===== src/rtl/adder_share_sched.sv =====
// Round-robin scheduler sharing one start/valid adder among NREQ requesters.
// One transaction in flight (IDLE -> ISSUE -> WAIT -> RESP) with timeout and protocol fault flags.
module adder_share_sched #(
    parameter int W       = 8,
    parameter int NREQ    = 4,
    parameter int TIMEOUT = 4
) (
    input  logic              clk,
    input  logic              rst,
    input  logic [NREQ-1:0]   req,
    input  logic [NREQ*W-1:0] req_a,
    input  logic [NREQ*W-1:0] req_b,
    output logic [NREQ-1:0]   gnt,
    output logic [NREQ-1:0]   rsp_valid,
    output logic [W-1:0]      rsp_y,
    output logic              rsp_err,
    output logic              add_start,
    output logic [W-1:0]      add_a,
    output logic [W-1:0]      add_b,
    input  logic [W-1:0]      add_y,
    input  logic              add_valid,
    output logic [1:0]        err_flags
);
    localparam int PW = (NREQ > 1) ? $clog2(NREQ) : 1;
    localparam int CW = $clog2(TIMEOUT + 1);

    typedef enum logic [1:0] {
        S_IDLE,
        S_ISSUE,
        S_WAIT,
        S_RESP
    } state_t;

    state_t          state_q, state_d;
    logic [PW-1:0]   ptr_q, ptr_d;
    logic [CW-1:0]   wait_cnt_q, wait_cnt_d;
    logic [NREQ-1:0] gnt_q, gnt_d;
    logic [NREQ-1:0] rsp_valid_q, rsp_valid_d;
    logic [W-1:0]    rsp_y_q, rsp_y_d;
    logic            rsp_err_q, rsp_err_d;
    logic            add_start_q, add_start_d;
    logic [W-1:0]    add_a_q, add_a_d;
    logic [W-1:0]    add_b_q, add_b_d;
    logic [1:0]      err_flags_q, err_flags_d;

    logic            found;
    logic [PW-1:0]   win_idx;
    logic [W-1:0]    win_a;
    logic [W-1:0]    win_b;

    // Search ptr+1, ptr+2, ... (mod NREQ); first set request wins.
    always_comb begin
        int unsigned     cand;
        logic [NREQ-1:0] req_rot;
        found   = 1'b0;
        win_idx = ptr_q;
        cand    = 0;
        req_rot = '0;
        for (int unsigned i = 1; i <= NREQ; i++) begin
            cand    = ({{(32-PW){1'b0}}, ptr_q} + i) % NREQ;
            req_rot = req >> cand;
            if (!found && req_rot[0]) begin
                found   = 1'b1;
                win_idx = cand[PW-1:0];
            end
        end
        win_a = W'(req_a >> (win_idx * W));
        win_b = W'(req_b >> (win_idx * W));
    end

    always_comb begin
        state_d     = state_q;
        ptr_d       = ptr_q;
        wait_cnt_d  = wait_cnt_q;
        gnt_d       = '0;
        rsp_valid_d = '0;
        rsp_y_d     = '0;
        rsp_err_d   = 1'b0;
        add_start_d = 1'b0;
        add_a_d     = add_a_q;
        add_b_d     = add_b_q;
        err_flags_d = err_flags_q;

        if (add_valid && state_q != S_WAIT) begin
            err_flags_d[1] = 1'b1;
        end

        case (state_q)
            S_IDLE: begin
                if (found) begin
                    add_a_d     = win_a;
                    add_b_d     = win_b;
                    ptr_d       = win_idx;
                    gnt_d       = NREQ'(1) << win_idx;
                    add_start_d = 1'b1;
                    state_d     = S_ISSUE;
                end
            end
            S_ISSUE: begin
                wait_cnt_d = '0;
                state_d    = S_WAIT;
            end
            S_WAIT: begin
                if (add_valid) begin
                    rsp_valid_d = NREQ'(1) << ptr_q;
                    rsp_y_d     = add_y;
                    state_d     = S_RESP;
                end else if (wait_cnt_q == CW'(TIMEOUT - 1)) begin
                    err_flags_d[0] = 1'b1;
                    rsp_valid_d    = NREQ'(1) << ptr_q;
                    rsp_err_d      = 1'b1;
                    state_d        = S_RESP;
                end else begin
                    wait_cnt_d = wait_cnt_q + 1'b1;
                end
            end
            S_RESP: begin
                state_d = S_IDLE;
            end
            default: begin
                state_d = S_IDLE;
            end
        endcase
    end

    always_ff @(posedge clk) begin
        if (rst) begin
            state_q     <= S_IDLE;
            ptr_q       <= PW'(NREQ - 1);
            wait_cnt_q  <= '0;
            gnt_q       <= '0;
            rsp_valid_q <= '0;
            rsp_y_q     <= '0;
            rsp_err_q   <= 1'b0;
            add_start_q <= 1'b0;
            add_a_q     <= '0;
            add_b_q     <= '0;
            err_flags_q <= '0;
        end else begin
            state_q     <= state_d;
            ptr_q       <= ptr_d;
            wait_cnt_q  <= wait_cnt_d;
            gnt_q       <= gnt_d;
            rsp_valid_q <= rsp_valid_d;
            rsp_y_q     <= rsp_y_d;
            rsp_err_q   <= rsp_err_d;
            add_start_q <= add_start_d;
            add_a_q     <= add_a_d;
            add_b_q     <= add_b_d;
            err_flags_q <= err_flags_d;
        end
    end

    assign gnt       = gnt_q;
    assign rsp_valid = rsp_valid_q;
    assign rsp_y     = rsp_y_q;
    assign rsp_err   = rsp_err_q;
    assign add_start = add_start_q;
    assign add_a     = add_a_q;
    assign add_b     = add_b_q;
    assign err_flags = err_flags_q;

endmodule


===== config.mk =====
export PLATFORM = asap7
export DESIGN_NAME = adder_share_sched
export DESIGN_NICKNAME = d
export VERILOG_FILES = /design/src/rtl/adder_share_sched.sv
export SDC_FILE = /design/constraint.sdc
export NUM_CORES = 1
export LEC_CHECK = 0
export BUFFER_PORTS_ARGS = -buffer_cell BUFx2_ASAP7_75t_R
export CAP_MARGIN = 25
export CORE_AREA = 1 1 17.5 9.5
export CORNER = TC
export DETAILED_ROUTE_END_ITERATION = 8
export DIE_AREA = 0 0 18.5 10.5
export PLACE_DENSITY = 0.57
export SLEW_MARGIN = 40
export SYNTH_ARGS = -nofsm -noshare
export SYNTH_HDL_FRONTEND = slang
export SYNTH_SLANG_ARGS = --single-unit

===== constraint.sdc =====
# times in ps, capacitances in fF
create_clock -name clk -period 420 [get_ports clk]
set_clock_uncertainty 5 [all_clocks]
set_input_delay 21 -clock clk [delete_from_list [all_inputs] [get_ports clk]]
set_output_delay 21 -clock clk [all_outputs]
set_load 5 [all_outputs]

## After elaboration in Yosys (flattened, before gate mapping)

Cells that the tools add are included.

| operators by class | value |
|---|---|
| $add $sub $neg | 5 |
| equality and inequality tests | 9 |
| shifts and indexed selects | 8 |
| mux-type cells | 19 |
| bitwise operators | 4 |
| reductions and logical operators | 18 |

Operators by type and width:

| operator | number |
|---|---|
| 32-bit by 5-bit >> shifter with 8-bit output | 2 |
| 4-bit by 2-bit >> shifter with 1-bit output | 4 |
| 2-bit 2-to-1 mux | 7 |
| 3-bit OR reduction | 3 |
| 4-bit 2-to-1 mux | 2 |
| 2-bit inequality test, second input constant | 4 |
| 2-bit case mux with 4 select lines | 1 |
| 1-bit by 2-bit << shifter with 4-bit output, first input constant | 2 |
| 1-bit 2-to-1 mux | 6 |
| 3-bit 2-to-1 mux | 2 |
| 3-bit case mux with 2 select lines | 1 |
| 3-bit AND reduction | 2 |
| 2-bit by 1-bit adder with 2-bit output, second input constant | 2 |
| 2-bit adder, second input constant | 2 |
| 2-bit equality test, second input constant | 2 |
| 1-bit logical AND | 4 |
| 1-bit NOT | 4 |
| 2-bit AND reduction | 2 |
| 2-bit OR reduction | 2 |
| 3-bit by 1-bit adder with 3-bit output, second input constant | 1 |
| 3-bit by 2-bit equality test with 1-bit output, second input constant | 1 |
| 1-bit zero test | 3 |
| 3-bit inequality test, second input constant | 1 |
| 2-bit by 1-bit equality test with 1-bit output, second input constant | 1 |
| 2 further kinds | 2 |

| word-level totals | value |
|---|---|
| bits in registers | 43 |
| output and inout port bits | 36 |

## Logic depth before layout (Yosys ltp)

Gate-level depths: netlist of the first run.

| logic depth | value |
|---|---|
| depth in word-level cells | 14 |
| depth in mapped cells | 6 |
| gate-level depth less buffers | 5 |

## Least setup slack after synthesis of the first run

Ideal clock, no wire load.

| timing | value |
|---|---|
| kind | register -> register |
| start | reg ptr_q[1] |
| end | reg add_a_q[0], in the netlist add_a[0] |
| library setup time | 20.2 ps |
| arrival time | 229.1 ps |
| data required time | 394.8 ps |
| path slack | 165.7 ps |
| stages on the path, launching flop included | 6 |
| path buffers | 1 |
| period minus slack after synthesis | 254.3 ps |
| path through | DFFHQNx1 OA211x2 OAI21x1 BUFx2 AO22x1 AO222x2 |

| between the ends | value |
|---|---|
| word-level cells in the longest chain between the ends | 13 |

Ends and longest elaborated chain:

| item | RTL line | RTL |
|---|---|---|
| from (decl) | 35 | `logic [PW-1:0] ptr_q, ptr_d;` |
| from (signal assigned) | 129 | `ptr_q <= PW'(NREQ - 1);` |
| from (signal assigned) | 141 | `ptr_q <= ptr_d;` |
| 2-bit by 1-bit adder with 2-bit output | 60 | `cand = ({{(32-PW){1'b0}}, ptr_q} + i) % NREQ;` |
| 4-bit by 2-bit >> shifter with 1-bit output | 61 | `req_rot = req >> cand;` |
| 1-bit 2-to-1 mux | 62 | `if (!found && req_rot[0]) begin` |
| 1-bit zero test | 62 |  |
| 1-bit logical AND | 62 |  |
| 1-bit 2-to-1 mux | 62 |  |
| 1-bit zero test | 62 |  |
| 1-bit logical AND | 62 |  |
| 1-bit 2-to-1 mux | 62 |  |
| 1-bit zero test | 62 |  |
| 1-bit logical AND | 62 |  |
| 2-bit 2-to-1 mux or 1-bit 2-to-1 mux (tied branches) | 62 |  |
| 32-bit by 5-bit >> shifter with 8-bit output or 2-bit AND reduction (tied branches) | - |  |
| to (signal assigned) | 136 | `add_a_q <= '0;` |
| to (signal assigned) | 148 | `add_a_q <= add_a_d;` |
| to (decl) | 42 | `logic [W-1:0] add_a_q, add_a_d;` |

Several ways; a longest one is shown, not always the timed one.
A chain may end at the register's enable or synchronous reset.

## Worst setup path after layout of the first run

| timing | value |
|---|---|
| start | reg ptr_q[0] |
| end | reg add_a_q[4], in the netlist add_a[4] |

The elaborated chain is that of the path after synthesis.

==> metrics, run 1 <==
pwr dens 11960 nW/um2; synthesized area 31.95 um2; Die Span Y 10.50 um; Synth area leader DFFHQNx1; most frequent cell after synthesis INVx1; layout cell share with drive strength beyond 1 58.44%; CTS H-tree lvls 2; ys flop type DFFHQNx1; peak supply drop 3.538 mV; post-synthesis xor/xnor area fraction 0.5021%; Post-CTS Setup Inserts 0; final period demand of the worst path 329.8 ps; Final Hold Viols 0; Starting Density 23.17%; Post-synth top cells INVx1, DFFHQNx1, AND2x2; vias per cell 6.251; Max Cap Violations 0; filler cell count in the final layout 665; fin cells 459; fin util 32.43%; Die X 18.50 um; share of flip-flops with an asynchronous set or reset 0%; multi-input logic area 15.47 um2; Final setup viols 0; post-layout power 0.5345 mW; fin area 44.70 um2; drt wl/cell 1.943 um; first-pass GRT wire length 1.403 mm; main combinational cell family by area after synthesis compound AO/OA/AOI/OAI gates; # port buffers 114; Adder-Cell Fraction of Synth Area 0%; total gr overflow 0; delay of the slowest critical-path stage 76 ps; Crit. End Element register; Synth cell types 26; synthesized-area fraction occupied by and/or/nand/nor cells 19.53%; Synth Register Bits 43; worst-path fanout max 16; CTS tree done; synthesized instance count 243; Ports 115; clk buf depth 2; core area 137.9 um2; worst hold path class input pin to register; Worst EP arrival 380 ps; Slew @ Worst Pin 127.6 ps; Post-Place Cells 406; worst skew pair latency 59 ps; Detailed Place HPWL 691 um; gr usage total 5.600%; Reg area 12.54 um2; Antenna diodes 0; worst path cell trace OR3x1, OAI21x1, BUFx6f, BUFx4f, AO22x1, AO222x2; Avg Cell Area, Syn 0.1315 um2; leak pwr 37.97 nW; post-route ant nets 0; Hold WS 2.744 ps; vias in the first global route 2928; Rows 31; Final WS setup 90.21 ps; drt pass-1 iters 4; Post-Place Setup Slack 95.99 ps; RD Place Congestion 0.5137; crit path launch type register; Clock Root Buffer BUFx4; nets 475; setup_tns 0 ps; max-slew violations 0; post-synthesis sequential area ratio 39.25%; DP Area 40.62 um2; CTS Sinks 43; Worst EP required 470 ps; Num CTS Buffers 5; Post-Syn Nets 322; Fmax 3032 MHz; Rel. slew slack 60.11%; PostCTS Resize Cnt 0; largest net degree at the start of global routing 35; Die ar. 194.3 um2; Ys Warns 1; # DRC 0; R2R setup slack 90 ps; outcome complete, no violations; Yosys top cell area share 39.25%; Area Overhead vs Synth 39.94%; drt total wl 892 um; Crit Path Category register to register; via count 2869; Final Cycle Share 78.52%; CP max-delay cell DFFHQNx1; Synth area leaders DFFHQNx1, AO22x1, AND2x2, AO222x2, INVx1; clock slew at reported path FFs 29 ps; First DRT Iteration DRCs 74; compound-gate portion of the synthesized area 28.39%; unrepaired setup endpoints after global routing no
==> critical path, delay by kind of cell, from the launching register on <==
family / cells / cell delay (ps)
simple gates: 1 / 57
buf+inv: 2 / 61
compound gates: 3 / 120
flops: 1 / 76
==> kinds of logic after synthesis <==
group	after synthesis
AO/OA/AOI/OAI	66
XOR/XNOR	1
buffers and inverters	65
flip-flops	43
AND/OR/NAND/NOR	68
==> final cells by class <==
class	count	area share, %
clock buffer	5	1.142
clock inverter	3	0.6523
inverter	49	4.795
multi-input combinational	135	34.61
sequential	43	28.05
tap	62	4.044
timing repair buffer	162	26.71
==> power by group <==
part / internal (mW) / switching (mW)
Combinational: 0.121 / 0.149
Sequential: 0.177 / 0.0156
Clock: 0.0260 / 0.0467
Total: 0.323 / 0.211
==> state kept, by name (all words and copies together), names as in the netlist <==
name	flops
add_a	8
add_b	8
add_start	1
err_flags	2
gnt	4
ptr_q	2
rsp_err	1
rsp_valid	4
rsp_y	8
state_q	2
wait_cnt_q	3
==> path summary, 6_finish.rpt <==
path	from	endpoint	cells after the start
worst min register to register	err_flags[1]	err_flags[1]	2
worst max register to register	ptr_q[0]	add_a[4]	6
worst min-delay path	req_b[14]	add_b[6]	3
worst max-delay path	ptr_q[0]	add_a[4]	6
==> routing by layer <==
layer / track usage (%) / up-vias / wire (um)
M1: - / 1156 / -
M3: 9.130 / 196 / 334
M2: 13.28 / 1449 / 396
M4: 3.229 / 68 / 112
M5: 1.995 / 0 / 49
M7: 0 / - / 0
M6: 0 / 0 / 0
==> cells in the final DEF (no fill, tap or decap), drive strengths merged, types with 3 or more instances in the layout <==
| cell type | instances |
|---|---|
| BUF | 167 |
| AO21 | 4 |
| OA21 | 4 |
| DFFHQN | 43 |
| OR4 | 3 |
| AND3 | 22 |
| AOI21 | 3 |
| AO222 | 16 |
| AO22 | 32 |
| INV | 52 |
| AND2 | 36 |
==> timing repair <==
action | 4_1_cts | 5_1_grt
setup endpoints to repair | 0 | 0
hold buffers | 43 | 2
hold endpoints to repair | 28 | 2
(Power assumes the default switching activity.)
==> run 2, diff against run 1 <==
Settings changed: ABC_AREA from default to 1, CORE_AREA 1 1 17.5 9.5 to 1 1 20.7 11.1, DIE_AREA 0 0 18.5 10.5 to 0 0 21.7 12.1, PLACE_DENSITY 0.57 to 0.55.
Clock period 420 ps to 320 ps, I/O delays scaled along.
==> metrics, run 2 <==
Setup crit start ptr_q[0]; Avg Cell Area, Syn 0.1141 um2 (-13%); post-synthesis sequential area ratio 27.41% (-12 points); leak pwr 57.49 nW (+51%); Die Span Y 12.10 um (+15%); worst path cell trace BUFx3, XOR2x1, OAI21x1, NAND2x2, INVx3, NAND2x1, NAND2x1, NAND2x2, BUFx12f, NOR3x1, OAI21x1; Synth area leader DFFHQNx1; RD Place Congestion 0.5588 (+8.8%); Fmax 2986 MHz (-1.5%); commonest non-fill, non-tap cell in the layout BUFx2; CP max-delay cell DFFHQNx1; Crit path buffers/inverters 3 (+1); drt total wl 1.237 mm (+39%); worst hold path class input pin to register; Die ar. 262.6 um2 (+35%); M2 Wirelength 553 um (+40%); Post-Place Cells 606 (+49%); Area Overhead vs Synth 45.03%; layout cell share with drive strength beyond 1 44.01% (-14 points); share of flip-flops with an asynchronous set or reset 0% (unchanged); clock slew at reported path FFs 29 ps (about the same); most frequent cells in the layout BUFx2, INVx1, OAI21x1; Synth Register Bits 43 (unchanged); Yosys top cell area share 27.41% (-12 points); Num CTS Buffers 5 (unchanged); max-slew violations 0 (unchanged); outcome finished with violations; CTS tree done; nets 712 (+50%); total length of routed M3 wires 511 um (+53%); Slew @ Worst Pin 68.73 ps (-58.92 ps); synthesized area 45.75 um2 (+43%); # port buffers 114 (unchanged); fin cells 708 (+54%); First DRT Iteration DRCs 25 (-66%); delay of the slowest critical-path stage 65 ps (-10 ps); core area 196.4 um2 (+42%); Ports 115 (unchanged); CTS Sinks 43 (unchanged); most frequent cell after synthesis INVx1; final period demand of the worst path 334.9 ps (+5.112 ps); ys flop type DFFHQNx1; Final setup viols 19 (+19); post-layout power 1.310 mW (+150%); largest net degree at the start of global routing 17 (-51%); Hold WS 2.524 ps (-0.2198 ps); Worst EP required 362 ps (-108 ps); worst skew pair latency 59 ps (about the same); Clock Root Buffer BUFx4; Post-Syn Nets 480 (+49%); Rows 37 (+19%); crit path launch type register; gr usage total 5.874% (+0.27 points); peak supply drop 7.339 mV (+110%); worst-path fanout max 13 (-3); Synth area leaders DFFHQNx1, OAI21x1, AOI21x1, NAND2x1, INVx1; Ys Warns 1 (unchanged); Top Layer Used M5; clk buf depth 2 (unchanged); fin util 33.79% (+1.4 points); first-pass GRT wire length 1.981 mm (+41%); # DRC 0 (unchanged); Critical R2R Launch ptr_q[0]; Rel. slew slack 78.52% (+18 points); Synth cell types 28 (+7.7%); CTS H-tree lvls 2 (unchanged); via count 4109 (+43%); synthesized instance count 401 (+65%); Antenna diodes 0 (unchanged); vias per cell 5.804 (-7.1%); Max Cap Violations 0 (unchanged); drt wl/cell 1.747 um (-10%); family with the most delay on the worst path simple AND/OR/NAND/NOR gates; Final Cycle Share 104.7% (+26 points); vias in the first global route 4218 (+44%); failing checks negative setup slack; filler cell count in the final layout 962 (+45%); Detailed Place HPWL 991.1 um (+43%); Final Hold Viols 0 (unchanged); Crit Path Category register to register; total gr overflow 0 (unchanged); Final WS setup -14.90 ps (-105.1 ps); pwr dens 19740 nW/um2 (+65%); Die X 21.70 um (+17%); post-route ant nets 0 (unchanged); Worst EP arrival 377 ps (-3 ps); Crit. End Element register; Starting Density 23.30% (+0.13 points); Post-synth top cells INVx1, OAI21x1, AOI21x1; DR WL M4 87 um (-22%); HP Start req_b[27]; drt pass-1 iters 4 (unchanged); unrepaired setup endpoints after global routing yes
[run 2: changes by cell type in the layout (fill, tap and decap cells not counted), sizes merged, moves of 17 or more]
| cell | change |
|---|---|
| NOR3 | +17 |
| BUF | +89 |
| AND2 | -32 |
| OAI21 | +52 |
| AOI21 | +50 |
| INV | +52 |
| AO22 | -32 |
| NAND2 | +51 |
[run 2: cell type report]
cell class	count	area (um2)	share of cell area, %
multi-input combinational	230	25.57	38.54
timing repair buffer	250	20.06	30.24
sequential	43	12.54	18.90
inverter	103	4.680	7.053
tap	74	2.158	3.252
clock buffer	6	0.9477	1.428
clock inverter	2	0.3937	0.5933
[run 2: power breakdown]
part	total [mW]	switching, mW	leakage, nW	internal, mW
sequential	0.235	0.0132	9.57	0.222
combinational	0.951	0.566	46.4	0.386
clock	0.124	0.0606	1.53	0.0631
[run 2: kinds of logic (layout without fill, tap and decap cells)]
logic type / after synthesis / in the layout / synth area share [%]
AO/OA/AOI/OAI: 118 / 118 / 30.27
buffers and inverters: 128 / 361 / 16.95
flip-flops: 43 / 43 / 27.41
AND/OR/NAND/NOR: 110 / 110 / 24.63
XOR/XNOR: 2 / 2 / 0.7330
[run 2: timing repair]
item,in CTS,in global routing
resized for setup,8,3
pin swaps,2,0
setup buffers,1,0
endpoints found under the hold margin,31,0
hold buffers,92,0
endpoints found under the setup margin,20,21
gates cloned,1,0
[run 2: metal layers]
metal	track usage [%]	vias to the layer above
M1	-	1700
M2	14.24	2112
M3	10.12	214
M4	2.049	83
M5	2.532	0
M6	0	0
M7	0	-
[run 2: worst paths after layout]
kind	to	slack [ps]	depth (start not counted)
max	add_b[0]	-15	11
min	add_b[3]	3	6
max reg2reg	add_b[0]	-15	11
min reg2reg	wait_cnt_q[2]	53	1
[run 2: through the flow]
stage	setup TNS, ps	setup WS (ps)	instance area, um2
6_report	-168.8	-14.90	66.35
5_1_grt	-446.9	-28.30	66.35
4_1_cts	-148.1	-11.43	66.27
3_3_place_gp	-150.2	-10.32	57.72
3_5_place_dp	-191.4	-14.27	57.72
2_1_floorplan	0	0.2206	45.75
[run 2: tightest hold or removal path, stage by stage]
cell and delay, ps:
BUFx2 15, BUFx2 17, INVx1 8, AOI21x1 8, NOR3x1 12, OAI21x1 9
==> run 3, diff against run 2 <==
Settings changed: PLACE_DENSITY 0.55 to default, PLACE_DENSITY_LB_ADDON from default to 0.12.
==> metrics, run 3 (same netlist as run 2, synthesis figures left out) <==
final period demand of the worst path 328.0 ps (-6.924 ps); Slew @ Worst Pin 72.15 ps (+3.420 ps); First DRT Iteration DRCs 47 (+88%); Rel. slew slack 77.45% (-1.1 points); worst reg2reg path depth 11 (unchanged); Clock Root Buffer BUFx4; grt M2 use 14.81% (+0.58 points); setup_tns -101.7 ps (+67.14 ps); crit path launch type register; most frequent cells in the layout BUFx2, INVx1, OAI21x1; busiest grt layer M2; Final Hold Viols 0 (unchanged); vias in the first global route 4104 (-2.7%); Rows 37 (unchanged); worst skew pair latency 59 ps (about the same); Die Span Y 12.10 um (unchanged); Final setup viols 17 (-2); Net Sw Power 0.6309 mW (-1.3%); total gr overflow 0 (unchanged); unrepaired setup endpoints after global routing yes; CTS H-tree lvls 2 (unchanged); Die X 21.70 um (unchanged); sw frac 49.78% (+0.97 points); Max Cap Violations 0 (unchanged); vias per cell 5.714 (-1.6%); peak supply drop 4.266 mV (-42%); CTS tree done; M4 Usage GRT 2.283% (+0.23 points); failing checks negative setup slack; outcome finished with violations; grt M3 use 9.970% (-0.15 points); pwr dens 19430 nW/um2 (-1.6%); Post-CTS Setup Inserts 0 (-1); Fmax 3049 MHz (+2.1%); fin util 33.22% (-0.57 points); Worst EP arrival 369 ps (-7 ps); worst reg2reg endpoint add_b[7]; leak pwr 55.88 nW (-2.8%); Crit. End Element register; multi-input logic area 25.52 um2 (-0.23%); clk buf depth 2 (unchanged); post-route ant nets 0 (unchanged); Final Cycle Share 102.5% (-2.2 points); CP endpoint add_b[7]; worst-path fanout max 13 (unchanged); Critical R2R Launch ptr_q[0]; Flop pwr share 18.5% (+0.6 points); drt wl/cell 1.775 um (+1.6%); drt pass-1 iters 4 (unchanged); Reg area 12.54 um2 (unchanged); max-slew violations 0 (unchanged); CTS Sinks 43 (unchanged); Crit Path Category register to register; layout cell share with drive strength beyond 1 43.31% (-0.69 points); drt total wl 1.246 mm (+0.73%); first-pass GRT wire length 1.982 mm (about the same); gr usage total 5.968% (+0.094 points); nets 706 (-0.84%); Comb power frac 73.3% (+0.7 points); Antenna diodes 0 (unchanged); R2R setup slack -8 ps (+7 ps); # port buffers 114 (unchanged); Starting Density 23.30% (unchanged); via count 4011 (-2.4%); Final WS setup -7.975 ps (+6.924 ps); power share of the clock group 8.2% (-1.2 points); filler cell count in the final layout 1012 (+5.2%); RD Place Congestion 0.5513 (-1.3%); Detailed Place HPWL 997.5 um (+0.65%); Ports 115 (unchanged); Die ar. 262.6 um2 (unchanged); Setup crit start ptr_q[0]; largest net degree at the start of global routing 19 (+2); Num CTS Buffers 5 (unchanged); core area 196.4 um2 (unchanged); Pint 0.6364 mW (-5.1%); commonest non-fill, non-tap cell in the layout BUFx2; Worst EP required 361 ps (about the same); Area Overhead vs Synth 42.57%; worst hold path class input pin to register; clock slew at reported path FFs 27 ps (-2 ps); post-layout power 1.267 mW (-3.3%); # DRC 0 (unchanged)
## run 3: cell count changes in the layout (fill, tap and decap cells not counted), sizes merged
cell and delta:
BUF -5, CKINVDC -1
## run 3: worst min-delay path by stage
stage | depth (start not counted) | slack [ps] | start | end
finish | 4 | 4 | rst | state_q[0]
global route | 6 | 1 | req_a[24] | add_a[0]
floorplan | 1 | 14 | add_y[0] | rsp_y[0]
detailed placement | 2 | 32 | add_y[7] | rsp_y[7]
CTS | 4 | 0.9 | rst | state_q[0]
global placement | 2 | 32 | add_y[2] | rsp_y[2]
## run 3: area by class of cell
class                   count  share of cell area [%]
inverters                 103                   7.152
repair buffers            244                   29.82
clock buffers               7                   1.274
flip-flops and latches     43                   19.22
clock inverters             1                  0.1118
multi-input cells         230                   39.11
well taps                  74                   3.308
## run 3: repair_timing
item                                    CTS  global route
endpoints found under the setup margin   16            21
endpoints found under the hold margin    30             0
hold buffers                             91             0
gates cloned                              2             0
resized for setup                         6             1
pin swaps                                 1             1
## run 3: per-layer routing
| metal | wire [um] | up-vias |
|---|---|---|
| M7 | 0 | - |
| M6 | 0 | 0 |
| M5 | 75 | 0 |
| M4 | 84 | 90 |
| M3 | 495 | 186 |
| M2 | 590 | 2048 |
| M1 | - | 1687 |
## run 3: per-stage QoR
stage	hold WS (ps)	worst slack (ps)	instance area, um2	cells
after floorplan	14.28	0.2206	45.75	401
after global placement	31.55	-7.807	57.28	601
after detailed placement	31.78	-10.34	57.28	601
after CTS	0.9460	-8.978	65.17	702
after global routing	1.173	-24.09	65.23	702
final	3.842	-7.975	65.23	702
## run 3: worst max-delay path, stage by stage, from the launching register on
cell,delay (ps)
DFFHQNx1,64
BUFx6f,29
XNOR2x2,34
OAI21x1,16
NAND2x2,21
INVx3,16
NAND2x1,17
NAND2x1,15
NAND2x2,23
BUFx12f,26
NOR3x1,23
OAI21x1,15
## run 3: power groups by stage
stage | clock network [mW] | logic [mW] | registers, mW
floorplan | 0 | 0.749 | 0.239
global placement | 0 | 0.895 | 0.242
detailed placement | 0 | 0.898 | 0.242
CTS | 0.108 | 0.938 | 0.235
global route | 0.113 | 0.979 | 0.237
finish | 0.103 | 0.929 | 0.235
